## src/rtl/acorn128_seq_ctrl.sv

```systemverilog
// rtl/acorn128_seq_ctrl.sv - ACORN-128 job sequencer: phase FSM, step decode, input gating, tag capture
module acorn128_seq_ctrl #(
  parameter int LEN_W = 16
) (
  input  logic             clk,
  input  logic             rst,
  input  logic             start,
  input  logic [127:0]     key,
  input  logic [127:0]     iv,
  input  logic [LEN_W-1:0] ad_len,
  input  logic [LEN_W-1:0] msg_len,
  input  logic             in_bit,
  input  logic             in_valid,
  output logic             in_ready,
  input  logic             ks_in,
  output logic             step_en,
  output logic             ca,
  output logic             cb,
  output logic             mbit,
  output logic             enc_xor,
  output logic [2:0]       phase,
  output logic             busy,
  output logic             done,
  output logic [127:0]     tag,
  output logic             tag_valid
);

  localparam logic [2:0] PH_IDLE   = 3'd0;
  localparam logic [2:0] PH_INIT   = 3'd1;
  localparam logic [2:0] PH_AD     = 3'd2;
  localparam logic [2:0] PH_ADPAD  = 3'd3;
  localparam logic [2:0] PH_ENC    = 3'd4;
  localparam logic [2:0] PH_ENCPAD = 3'd5;
  localparam logic [2:0] PH_FIN    = 3'd6;
  localparam logic [2:0] PH_DONE   = 3'd7;

  // Last-step indices of the fixed-length phases and the special INIT/FIN points
  localparam logic [LEN_W-1:0] INIT_LAST = LEN_W'(1791);
  localparam logic [LEN_W-1:0] PAD_LAST  = LEN_W'(255);
  localparam logic [LEN_W-1:0] FIN_LAST  = LEN_W'(767);
  localparam logic [LEN_W-1:0] TAG_FIRST = LEN_W'(640);
  localparam logic [LEN_W-1:0] PAD_CA_HI = LEN_W'(128);
  localparam logic [LEN_W-1:0] KEY_FLIP  = LEN_W'(256);
  localparam logic [LEN_W-1:0] ONE       = LEN_W'(1);

  logic [LEN_W-1:0] cnt;
  logic [127:0]     key_q;
  logic [127:0]     iv_q;
  logic [LEN_W-1:0] ad_len_q;
  logic [LEN_W-1:0] msg_len_q;

  logic             init_mbit;
  logic             pad_first;
  logic             pad_ca;
  logic             last_step;
  logic [2:0]       next_phase;

  assign busy = (phase != PH_IDLE) && (phase != PH_DONE);
  assign done = (phase == PH_DONE);

  // INIT message bit: key, then IV, then key with bit 0 flipped once, then key repeated
  always_comb begin
    init_mbit = key_q[cnt[6:0]];
    if (cnt[LEN_W-1:7] == (LEN_W-7)'(1)) begin
      init_mbit = iv_q[cnt[6:0]];
    end else if (cnt == KEY_FLIP) begin
      init_mbit = ~key_q[0];
    end
  end

  assign pad_first = (cnt == '0);
  assign pad_ca    = (cnt < PAD_CA_HI);

  // Per-step control decode; everything is zero unless the datapath steps this cycle
  always_comb begin
    step_en  = 1'b0;
    ca       = 1'b0;
    cb       = 1'b0;
    mbit     = 1'b0;
    in_ready = 1'b0;
    enc_xor  = 1'b0;
    case (phase)
      PH_INIT: begin
        step_en = 1'b1;
        ca      = 1'b1;
        cb      = 1'b1;
        mbit    = init_mbit;
      end
      PH_AD: begin
        in_ready = 1'b1;
        step_en  = in_valid;
        ca       = in_valid;
        cb       = in_valid;
        mbit     = in_valid & in_bit;
      end
      PH_ADPAD: begin
        step_en = 1'b1;
        ca      = pad_ca;
        cb      = 1'b1;
        mbit    = pad_first;
      end
      PH_ENC: begin
        in_ready = 1'b1;
        step_en  = in_valid;
        ca       = in_valid;
        mbit     = in_valid & in_bit;
        enc_xor  = in_valid;
      end
      PH_ENCPAD: begin
        step_en = 1'b1;
        ca      = pad_ca;
        mbit    = pad_first;
      end
      PH_FIN: begin
        step_en = 1'b1;
        ca      = 1'b1;
        cb      = 1'b1;
      end
      default: begin
        step_en = 1'b0;
      end
    endcase
  end

  // Detect the final step of the current phase and pick the successor, skipping empty data phases
  always_comb begin
    last_step  = 1'b0;
    next_phase = PH_IDLE;
    case (phase)
      PH_INIT: begin
        last_step  = (cnt == INIT_LAST);
        next_phase = (ad_len_q == '0) ? PH_ADPAD : PH_AD;
      end
      PH_AD: begin
        last_step  = (cnt == ad_len_q - ONE);
        next_phase = PH_ADPAD;
      end
      PH_ADPAD: begin
        last_step  = (cnt == PAD_LAST);
        next_phase = (msg_len_q == '0) ? PH_ENCPAD : PH_ENC;
      end
      PH_ENC: begin
        last_step  = (cnt == msg_len_q - ONE);
        next_phase = PH_ENCPAD;
      end
      PH_ENCPAD: begin
        last_step  = (cnt == PAD_LAST);
        next_phase = PH_FIN;
      end
      PH_FIN: begin
        last_step  = (cnt == FIN_LAST);
        next_phase = PH_DONE;
      end
      default: begin
        last_step  = 1'b0;
        next_phase = PH_IDLE;
      end
    endcase
  end

  // Phase register and step counter; counter restarts at every phase entry
  always_ff @(posedge clk or posedge rst) begin
    if (rst) begin
      phase <= PH_IDLE;
      cnt   <= '0;
    end else begin
      case (phase)
        PH_IDLE: begin
          cnt <= '0;
          if (start) begin
            phase <= PH_INIT;
          end
        end
        PH_DONE: begin
          phase <= PH_IDLE;
          cnt   <= '0;
        end
        default: begin
          if (step_en) begin
            if (last_step) begin
              phase <= next_phase;
              cnt   <= '0;
            end else begin
              cnt <= cnt + ONE;
            end
          end
        end
      endcase
    end
  end

  // Job parameters are captured only when a start is accepted
  always_ff @(posedge clk or posedge rst) begin
    if (rst) begin
      key_q     <= '0;
      iv_q      <= '0;
      ad_len_q  <= '0;
      msg_len_q <= '0;
    end else if (phase == PH_IDLE && start) begin
      key_q     <= key;
      iv_q      <= iv;
      ad_len_q  <= ad_len;
      msg_len_q <= msg_len;
    end
  end

  // Tag shifts in keystream over the last 128 FIN steps and stays put until the next job
  always_ff @(posedge clk or posedge rst) begin
    if (rst) begin
      tag       <= '0;
      tag_valid <= 1'b0;
    end else begin
      if (phase == PH_IDLE && start) begin
        tag       <= '0;
        tag_valid <= 1'b0;
      end else if (phase == PH_FIN && cnt >= TAG_FIRST) begin
        tag <= {ks_in, tag[127:1]};
      end else if (phase == PH_DONE) begin
        tag_valid <= 1'b1;
      end
    end
  end

endmodule
```

## config.mk

```make
export PLATFORM = ihp-sg13g2
export DESIGN_NAME = acorn128_seq_ctrl
export DESIGN_NICKNAME = d
export VERILOG_FILES = /design/src/rtl/acorn128_seq_ctrl.sv
export SDC_FILE = /design/constraint.sdc
export NUM_CORES = 1
export LEC_CHECK = 0
export ABC_AREA = 1
export ABC_CLOCK_PERIOD_IN_PS = 10650
export BUFFER_PORTS_ARGS = -buffer_cell sg13g2_buf_2
export CAP_MARGIN = 20
export CORE_MARGIN = 22
export CORE_UTILIZATION = 30
export DETAILED_ROUTE_END_ITERATION = 6
export SLEW_MARGIN = 25
export SYNTH_ARGS = -nofsm -noshare
export SYNTH_HDL_FRONTEND = slang
export SYNTH_SLANG_ARGS = --single-unit
```

## constraint.sdc

```tcl
create_clock -name clk -period 10.65 [get_ports clk]
set_clock_uncertainty 0.15 [all_clocks]
set_input_delay 1.065 -clock clk [delete_from_list [all_inputs] [get_ports clk]]
set_output_delay 1.065 -clock clk [all_outputs]
set_load 0.01 [all_outputs]
```

---- Word level (Yosys, flattened, before mapping) ----
Index checks and enable logic that the tools add are counted.
storage, ports and cells
  bits of input ports ..................... 294
  word-level logic and storage cells ...... 82
  output and inout port bits .............. 140
  bits in registers ....................... 436
cells by class
  mux-type cells .......................... 28
  equal/unequal tests ..................... 17
  bitwise logic cells ..................... 2
  order comparisons ....................... 3
  reduce and logical (&&, ||, !) cells .... 21
  add/sub/neg operators ................... 3
operators by type and width
  kind                                                   number
  2-to-1 mux 128 bit                                     2
  logical NOT 16 bit                                     3
  2-to-1 mux 16 bit                                      3
  == test 16 bit                                         2
  subtractor 16 x 1 -> 16 bit, second input constant     2
  case mux 3 bit (6 select lines)                        1
  adder 16 x 1 -> 16 bit, second input constant          1
  == test 16 x 10 -> 1 bit, second input constant        1
  == test 16 x 11 -> 1 bit, second input constant        1
  == test 16 x 8 -> 1 bit, second input constant         1
  == test 16 x 9 -> 1 bit, second input constant         1
  >= comparator 16 x 10 -> 1 bit, second input constant  1
  < comparator 16 x 8 -> 1 bit, second input constant    1
  binary-select mux 1 bit (select 7 bit)                 2
  == test 3 bit, second input constant                   4
  2-to-1 mux 1 bit                                       11
  == test 9 x 1 -> 1 bit, second input constant          1
  2-to-1 mux 3 bit                                       3
  nonzero test 3 bit                                     3
  < comparator 7 x 8 -> 1 bit, second input constant     1
  OR reduction 2 bit                                     4
  == test 3 x 2 -> 1 bit, second input constant          2
  case mux 1 bit (3 select lines)                        2
  case mux 3 bit (2 select lines)                        1
  14 further kinds                                       20

---- Longest topological paths before layout ----
Gate-level depths: netlist of the first run.
  depth in word-level cells ............... 6
  depth in mapped cells ................... 26
  mapped depth without buffers ............ 23

---- Least setup slack after synthesis of the first run ----
No wires, ideal clock.
  kind .................................... register to output
  start point ............................. register cnt[0]
  end point ............................... output port mbit
  required time ........................... 9.435 ns
  slack ................................... 7.786 ns
  cell stages (with the launch flop) ...... 15
  path buffers ............................ 5
  arrival time ............................ 1.649 ns
  cell sequence ........................... dfrbpq_1 buf_1 buf_1 nor2_1 buf_1 buf_1 buf_1 a221oi_1 a221oi_1 nand3b_1 nand4_1 and2_1 a21oi_1 o21ai_1 o21ai_1
on the way
  cells in the longest elaborated chain, start to end .. 5
  elaborated cells between the ends (all ways) .. 9
  those cells by class .................... eq/ne: 1; mux: 7; reduce/logical: 1
ends and longest elaborated chain
  item                                    line  RTL
  from (decl)                             46    logic [LEN_W-1:0] cnt;
  from (signal assigned)                  184   cnt <= cnt + ONE;
  binary-select mux 1 bit (select 7 bit)  63    init_mbit = key_q[cnt[6:0]];
  2-to-1 mux 1 bit (not written as such)  63
  2-to-1 mux 1 bit                        66    end else if (cnt == KEY_FLIP) begin
  2-to-1 mux 1 bit                        64    if (cnt[LEN_W-1:7] == (LEN_W-7)'(1)) begin
  case mux 1 bit (3 select lines) *       82    case (phase)
  to (decl)                               19    output logic mbit,
Mark *: on every way between the ends. The rest lies on a longest branch, timed or not. The select of a mux whose other input is x is not followed.

---- Final worst setup path of the first run ----
Same ends and word-level chain as after synthesis.

==> metrics.md, run 1 <==
| Metric | Value |
|---|---|
| GRT Resource Usage Total | `7.93%` |
| Vias/cell | `5.98` |
| Peak Freq | `230 MHz` |
| Mean cell area of the mapped netlist | `18.0 sq um` |
| Worst reg2reg path depth | `20` |
| Worst Hold Depth | `2` |
| PwrDens | `134 nW/um^2` |
| DR WL/cell | `36.9 um` |
| Core area | `122000 sq um` |
| CTS buffer count | `64` |
| CP Launch Type | `flop` |
| Placed Area | `41300 sq um` |
| I/O pin count | `434` |
| Crit path kind | `flop to primary output` |
| Metal2 WL | `42600 um` |
| Global-route wire length before repair | `137000 um` |
| Total of max-cap violations | `0` |
| DR DRC count | `0` |
| Final core utilization | `36.3%` |
| Die X | `395 um` |
| GPL Wtd Cong | `0.624` |
| Final Setup Violations | `0` |
| Minimum clock period | `4340 ps` |
| Post-CTS Resized | `0` |
| Ant diodes | `0` |
| CTS tree | `built` |
| Hold Path Class | `flop to flop` |
| Input/output buffers | `433` |
| Share of layout cells above drive strength 1 | `20.5%` |
| CTS H-tree depth | `3` |
| Worst skew pair latency | `300 ps` |
| Leak | `5130 nW` |
| DP HPWL | `81100 um` |
| Post-synthesis cell area | `36900 sq um` |
| Clock transition at the registers of the reported paths | `30 ps` |
| CP endpoint kind | `primary output` |
| CP required | `9440 ps` |
| Post-Syn Instances | `2046` |
| Register area share after synthesis | `57.9%` |
| Length of routed Metal4 wiring | `1460 um` |
| Tap cell count | `0` |
| Total gr overflow | `0` |
| Syn_nets | `2340` |
| Antenna viol nets, final | `0` |
| CTS Root Cell | `buf_16` |
| P&R area growth vs syn | `19.9%` |
| YS warnings | `1` |
| Final wirelength | `97200 um` |
| Worst-margin pin slew | `571 ps` |
| Vias in the first global route | `17100` |
| Outcome | `finished, final reports clean` |
| Number of DRC markers in iteration 0 | `738` |
| Initial antenna violation count | `0` |
| CTS Sinks | `436` |
| Layout fillers | `7650` |
| Setup ws final | `6310 ps` |
| RSZ-0062 raised after global routing | `no` |
| Vias | `15800` |
| Nets | `2929` |
| Pins over their fanout limit | `0` |
| Hold Vio Cnt, Final | `0` |
| Register bit total from synthesis | `436` |
| Metal3 WL | `53200 um` |
| Clock tree buffer depth | `3` |
| Row count | `92` |
| Worst Path Arrival | `3130 ps` |
| Pre-Repair DR Iteration Count | `4` |
| Die ar. | `156000 sq um` |
| DP Worst Slack | `6650 ps` |
| Maximum VDD drop | `0.00396 V` |
| Post-CTS Setup Bufs | `0` |
| Period utilization | `40.8%` |
| Setup TNS | `0 ps` |
| Initial Util | `30.3%` |
| Die height | `395 um` |
| Worst slew margin | `77.2%` |
| Max-slew violation count | `0` |
| Unique masters post-synth | `34` |
| Pin count of the biggest net entering global routing | `9` |
| Worst-path maximum fanout | `8` |
| Post-route cell area | `44200 sq um` |
| # hold bufs at CTS | `0` |
## path summary, 6_finish.rpt
| path | start | endpoint | slack (ps) |
|---|---|---|---|
| max in group asynchronous | rst | iv_q[64]$_DFFE_PP0P_ | 7580 |
| min reg2reg | tag[0]$_DFFE_PP0P_ | tag[0]$_DFFE_PP0P_ | 140 |
| max | cnt[0]$_DFFE_PP0P_ | mbit | 6310 |
| min in group asynchronous | rst | msg_len_q[12]$_DFFE_PP0P_ | 980 |
| max reg2reg | phase[1]$_DFFE_PP0P_ | cnt[2]$_DFFE_PP0P_ | 7380 |
| min | tag[0]$_DFFE_PP0P_ | tag[0]$_DFFE_PP0P_ | 140 |
## sequential cells by signal (all words and copies together), names as in the netlist
| register | flops |
|---|---|
| msg_len_q | 16 |
| phase | 3 |
| key_q | 128 |
| cnt | 16 |
| tag | 128 |
| iv_q | 128 |
| tag_valid | 1 |
| ad_len_q | 16 |
## cells in the final DEF (no fill, tap or decap), types with 7 or more instances in the layout
cell type | netlist | routed
dfrbpq_1 | 436 | 436
buf_2 | 9 | 433
nand2_1 | 252 | 252
inv_1 | 234 | 234
buf_1 | 125 | 233
mux2_1 | 225 | 225
o21ai_1 | 196 | 196
a21oi_1 | 142 | 142
nor2_1 | 117 | 117
nand3_1 | 100 | 100
buf_16 | 3 | 65
nand2b_1 | 34 | 34
a22oi_1 | 30 | 30
a221oi_1 | 22 | 22
nand4_1 | 20 | 20
nand2_2 | 17 | 17
xnor2_1 | 16 | 16
nor3_1 | 14 | 14
nor2_2 | 12 | 12
nor4_1 | 7 | 7
## cell usage after synthesis (all sizes together)
master | n | share of area [%]
a21o | 4 | 0.14
a21oi | 143 | 3.5
a221oi | 22 | 0.87
a22oi | 30 | 0.88
and2 | 4 | 0.098
buf | 143 | 3.4
dfrbpq | 436 | 58
inv | 240 | 3.6
mux2 | 225 | 11
nand2 | 269 | 5.5
nand2b | 34 | 0.84
nand3 | 100 | 2.5
nand3b | 2 | 0.069
nand4 | 20 | 0.59
nor2 | 129 | 2.7
nor2b | 5 | 0.13
nor3 | 19 | 0.57
nor4 | 7 | 0.21
o21ai | 196 | 4.8
or3 | 1 | 0.034
or4 | 1 | 0.039
xnor2 | 16 | 0.63
## area by class of cell
type / instances / area, sq um / share of cell area, %
clock buffer: 65 / 2950 / 6.67
clock inverter: 1 / 10.9 / 0.0246
inverter: 240 / 1340 / 3.04
multi-input combinational: 1227 / 12900 / 29.3
sequential: 436 / 21400 / 48.3
timing repair buffer: 666 / 5620 / 12.7
## critical path, cell delays in order (launching register included)
cell	delay [ps]
dfrbpq_1	230
buf_1	150
nor2_1	270
buf_1	250
buf_1	220
buf_1	180
buf_1	150
buf_1	190
a22oi_1	120
nand3_1	60
nand3_1	80
a21oi_1	90
or3_1	100
nand4_1	80
and2_1	100
a21oi_1	80
o21ai_1	160
o21ai_1	160
buf_2	140
## power breakdown
part / internal (mW) / switching (mW)
clock network: 0.887 / 0.478
registers: 2.97 / 0.252
logic: 0.626 / 0.725
## routing by layer
metal   vias to the layer above  track usage, %  part of all wire [%]
Metal5                        -               0                     0
Metal4                        0          0.0569                   1.5
Metal2                     7227            16.0                    44
Metal3                      210            15.6                    55
Metal1                     8328               -                     -
## logic make-up (layout without fill, tap and decap cells)
group	after synthesis	after routing	synth area share, %
compound gates	395	395	10.2
xor+xnor	16	16	0.630
buf+inv	383	972	7.02
flops	436	436	57.9
mux	225	225	11.1
simple gates	591	591	13.1
## per-stage QoR
step	instances	power [mW]	hold WS, ps
after global placement	2569	4.56	128
after detailed placement	2569	4.57	131
after floorplan	2046	4.21	116
after global routing	2635	6.18	160
after CTS	2635	5.94	138
final	2635	5.94	137
No activity file was read; power rests on OpenSTA's default activity.
==> run 2, diff against run 1 <==
--- a/config.mk
+++ b/config.mk
@@ -6,7 +6,7 @@
 export NUM_CORES = 1
 export LEC_CHECK = 0
 export ABC_AREA = 1
-export ABC_CLOCK_PERIOD_IN_PS = 10650
+export ABC_CLOCK_PERIOD_IN_PS = 3720
 export BUFFER_PORTS_ARGS = -buffer_cell sg13g2_buf_2
 export CAP_MARGIN = 20
 export CORE_MARGIN = 22
==> constraint.sdc (replaced) <==
create_clock -name clk -period 3.72 [get_ports clk]
set_clock_uncertainty 0.15 [all_clocks]
set_input_delay 0.372 -clock clk [delete_from_list [all_inputs] [get_ports clk]]
set_output_delay 0.372 -clock clk [all_outputs]
set_load 0.01 [all_outputs]
==> metrics.md, run 2 (synthesis gave the netlist of run 1 again) <==
| Metric | Value |
|---|---|
| Post-CTS Setup Bufs | `0 (unchanged)` |
| Final core utilization | `36.3% (+0.043 points)` |
| Peak Freq | `306 MHz` |
| CTS Root Cell | `buf_16` |
| Pre-Repair DR Iteration Count | `5 (+1)` |
| Commonest non-fill, non-tap cell in the layout | `buf_2` |
| Tot Pwr | `17.0 mW (+190%)` |
| Final Setup Violations | `0 (unchanged)` |
| Die height | `395 um (unchanged)` |
| Antenna viol nets, final | `0 (unchanged)` |
| Regs by FF count | `iv_q x128, key_q x128, tag x128` |
| RSZ-0062 raised after global routing | `no` |
| Total of max-cap violations | `0 (unchanged)` |
| Global-route wire length before repair | `138000 um (+0.98%)` |
| Ant diodes | `0 (unchanged)` |
| Pin count of the biggest net entering global routing | `9 (unchanged)` |
| CTS Sinks | `436 (unchanged)` |
| DP HPWL | `81000 um (about the same)` |
| Worst Path Arrival | `2750 ps (-380 ps)` |
| I/O pin count | `434 (unchanged)` |
| Worst skew pair latency | `300 ps (about the same)` |
| Die X | `395 um (unchanged)` |
| Vias/cell | `5.98 (about the same)` |
| Tap cell count | `0 (unchanged)` |
| CP endpoint kind | `primary output` |
| Input/output buffers | `433 (unchanged)` |
| Hold Vio Cnt, Final | `0 (unchanged)` |
| Initial Util | `30.3% (unchanged)` |
| Clock tree buffer depth | `3 (unchanged)` |
| Core area | `122000 sq um (unchanged)` |
| DR WL/cell | `37.3 um (+0.98%)` |
| DR DRC count | `0 (unchanged)` |
| Post-route cell area | `44300 sq um (+0.12%)` |
| P&R area growth vs syn | `20.0%` |
| Vias in the first global route | `16900 (-1.0%)` |
| Max-slew violation count | `0 (unchanged)` |
| CTS H-tree depth | `3 (unchanged)` |
| Outcome | `finished, final reports clean` |
| CP Launch Type | `flop` |
| PwrDens | `384 nW/um^2 (+190%)` |
| Share of layout cells above drive strength 1 | `20.7% (+0.22 points)` |
| Worst slew margin | `81.8% (+4.6 points)` |
| Die ar. | `156000 sq um (unchanged)` |
| Pins over their fanout limit | `0 (unchanged)` |
| Post-CTS Resized | `0 (unchanged)` |
| CP required | `3200 ps (-6240 ps)` |
| Number of DRC markers in iteration 0 | `710 (-3.8%)` |
| Leak | `5130 nW (about the same)` |
| Initial antenna violation count | `1 (+1)` |
| GRT Resource Usage Total | `7.99% (+0.065 points)` |
| Total gr overflow | `0 (unchanged)` |
| Clock transition at the registers of the reported paths | `20 ps (about the same)` |
| Worst-path maximum fanout | `8 (unchanged)` |
| Placed Area | `41300 sq um (+0.11%)` |
| Worst-margin pin slew | `456 ps (-115 ps)` |
| Minimum clock period | `3270 ps` |
| Period utilization | `88.0%` |
| CTS buffer count | `64 (unchanged)` |
| Vias | `15800 (+0.25%)` |
| Setup TNS | `0 ps (unchanged)` |
| CTS tree | `built` |
| Nets | `2933 (+0.14%)` |
| Maximum VDD drop | `0.00516 V (+30%)` |
| Row count | `92 (unchanged)` |
| Hold Path Class | `input port to flop` |
| Final wirelength | `98400 um (+1.2%)` |
| Crit path kind | `flop to primary output` |
| Most frequent cells in the layout | `buf_2, dfrbpq_1, nand2_1` |
| # hold bufs at CTS | `0 (unchanged)` |
| GPL Wtd Cong | `0.631 (+1.2%)` |
-- run 2: cell types whose count changed in the layout (fill, tap and decap cells not counted) --
cell   before  now
buf_1     233  231
inv_1     234  235
buf_2     433  439
inv_2       3    4
-- run 2: cell type report --
| class | count | area [sq um] |
|---|---|---|
| Timing Repair Buffer | 670 | 5660 |
| Multi-Input combinational cell | 1227 | 12900 |
| Clock buffer | 65 | 2950 |
| Fill cell | 7641 | 77600 |
| Inverter | 240 | 1350 |
| Sequential cell | 436 | 21400 |
| Clock inverter | 3 | 18.1 |
-- run 2: path summary, 6_finish.rpt --
check | from | endpoint | slack (ps) | depth (start not counted)
worst min register to register | tag[0]$_DFFE_PP0P_ | tag[0]$_DFFE_PP0P_ | 140 | 2
min in group asynchronous | rst | key_q[7]$_DFFE_PP0P_ | 370 | 3
worst min-delay path | ad_len[6] | ad_len_q[6]$_DFFE_PP0P_ | 110 | 3
worst max-delay path | cnt[1]$_DFFE_PP0P_ | mbit | 450 | 16
max in group asynchronous | rst | iv_q[40]$_DFFE_PP0P_ | 2160 | 6
worst max register to register | phase[1]$_DFFE_PP0P_ | cnt[15]$_DFFE_PP0P_ | 540 | 19
-- run 2: per-layer routing --
layer / GRT usage [%] / vias up / routed length, um
Metal1: - / 8338 / -
Metal2: 16.4 / 7187 / 43800
Metal3: 15.6 / 277 / 53100
Metal4: 0 / 2 / 1520
Metal5: 0 / - / 14
-- run 2: critical path, stage by stage, from the launching register on --
cell and delay, ps:
dfrbpq_1 270, inv_1 170, nor2_1 320, buf_2 200, buf_2 150, buf_1 200
buf_1 180, a22oi_1 100, nand3_1 60, nand3_1 70, nand3_1 60, nand4_1 110
and2_1 100, a21oi_1 70, o21ai_1 110, o21ai_1 130, buf_2 150
-- run 2: per-stage QoR --
step	instances	setup WS, ps	hold WS, ps
2_1_floorplan	2046	1110	116
3_3_place_gp	2573	551	129
3_5_place_dp	2573	577	132
4_1_cts	2641	355	40.4
5_1_grt	2641	87.9	30.5
6_report	2641	448	110
-- run 2: power breakdown --
| part | internal, mW | switching [mW] | total [mW] |
|---|---|---|---|
| clock | 2.54 | 1.40 | 3.95 |
| sequential | 8.49 | 0.654 | 9.15 |
| combinational | 1.80 | 2.11 | 3.91 |
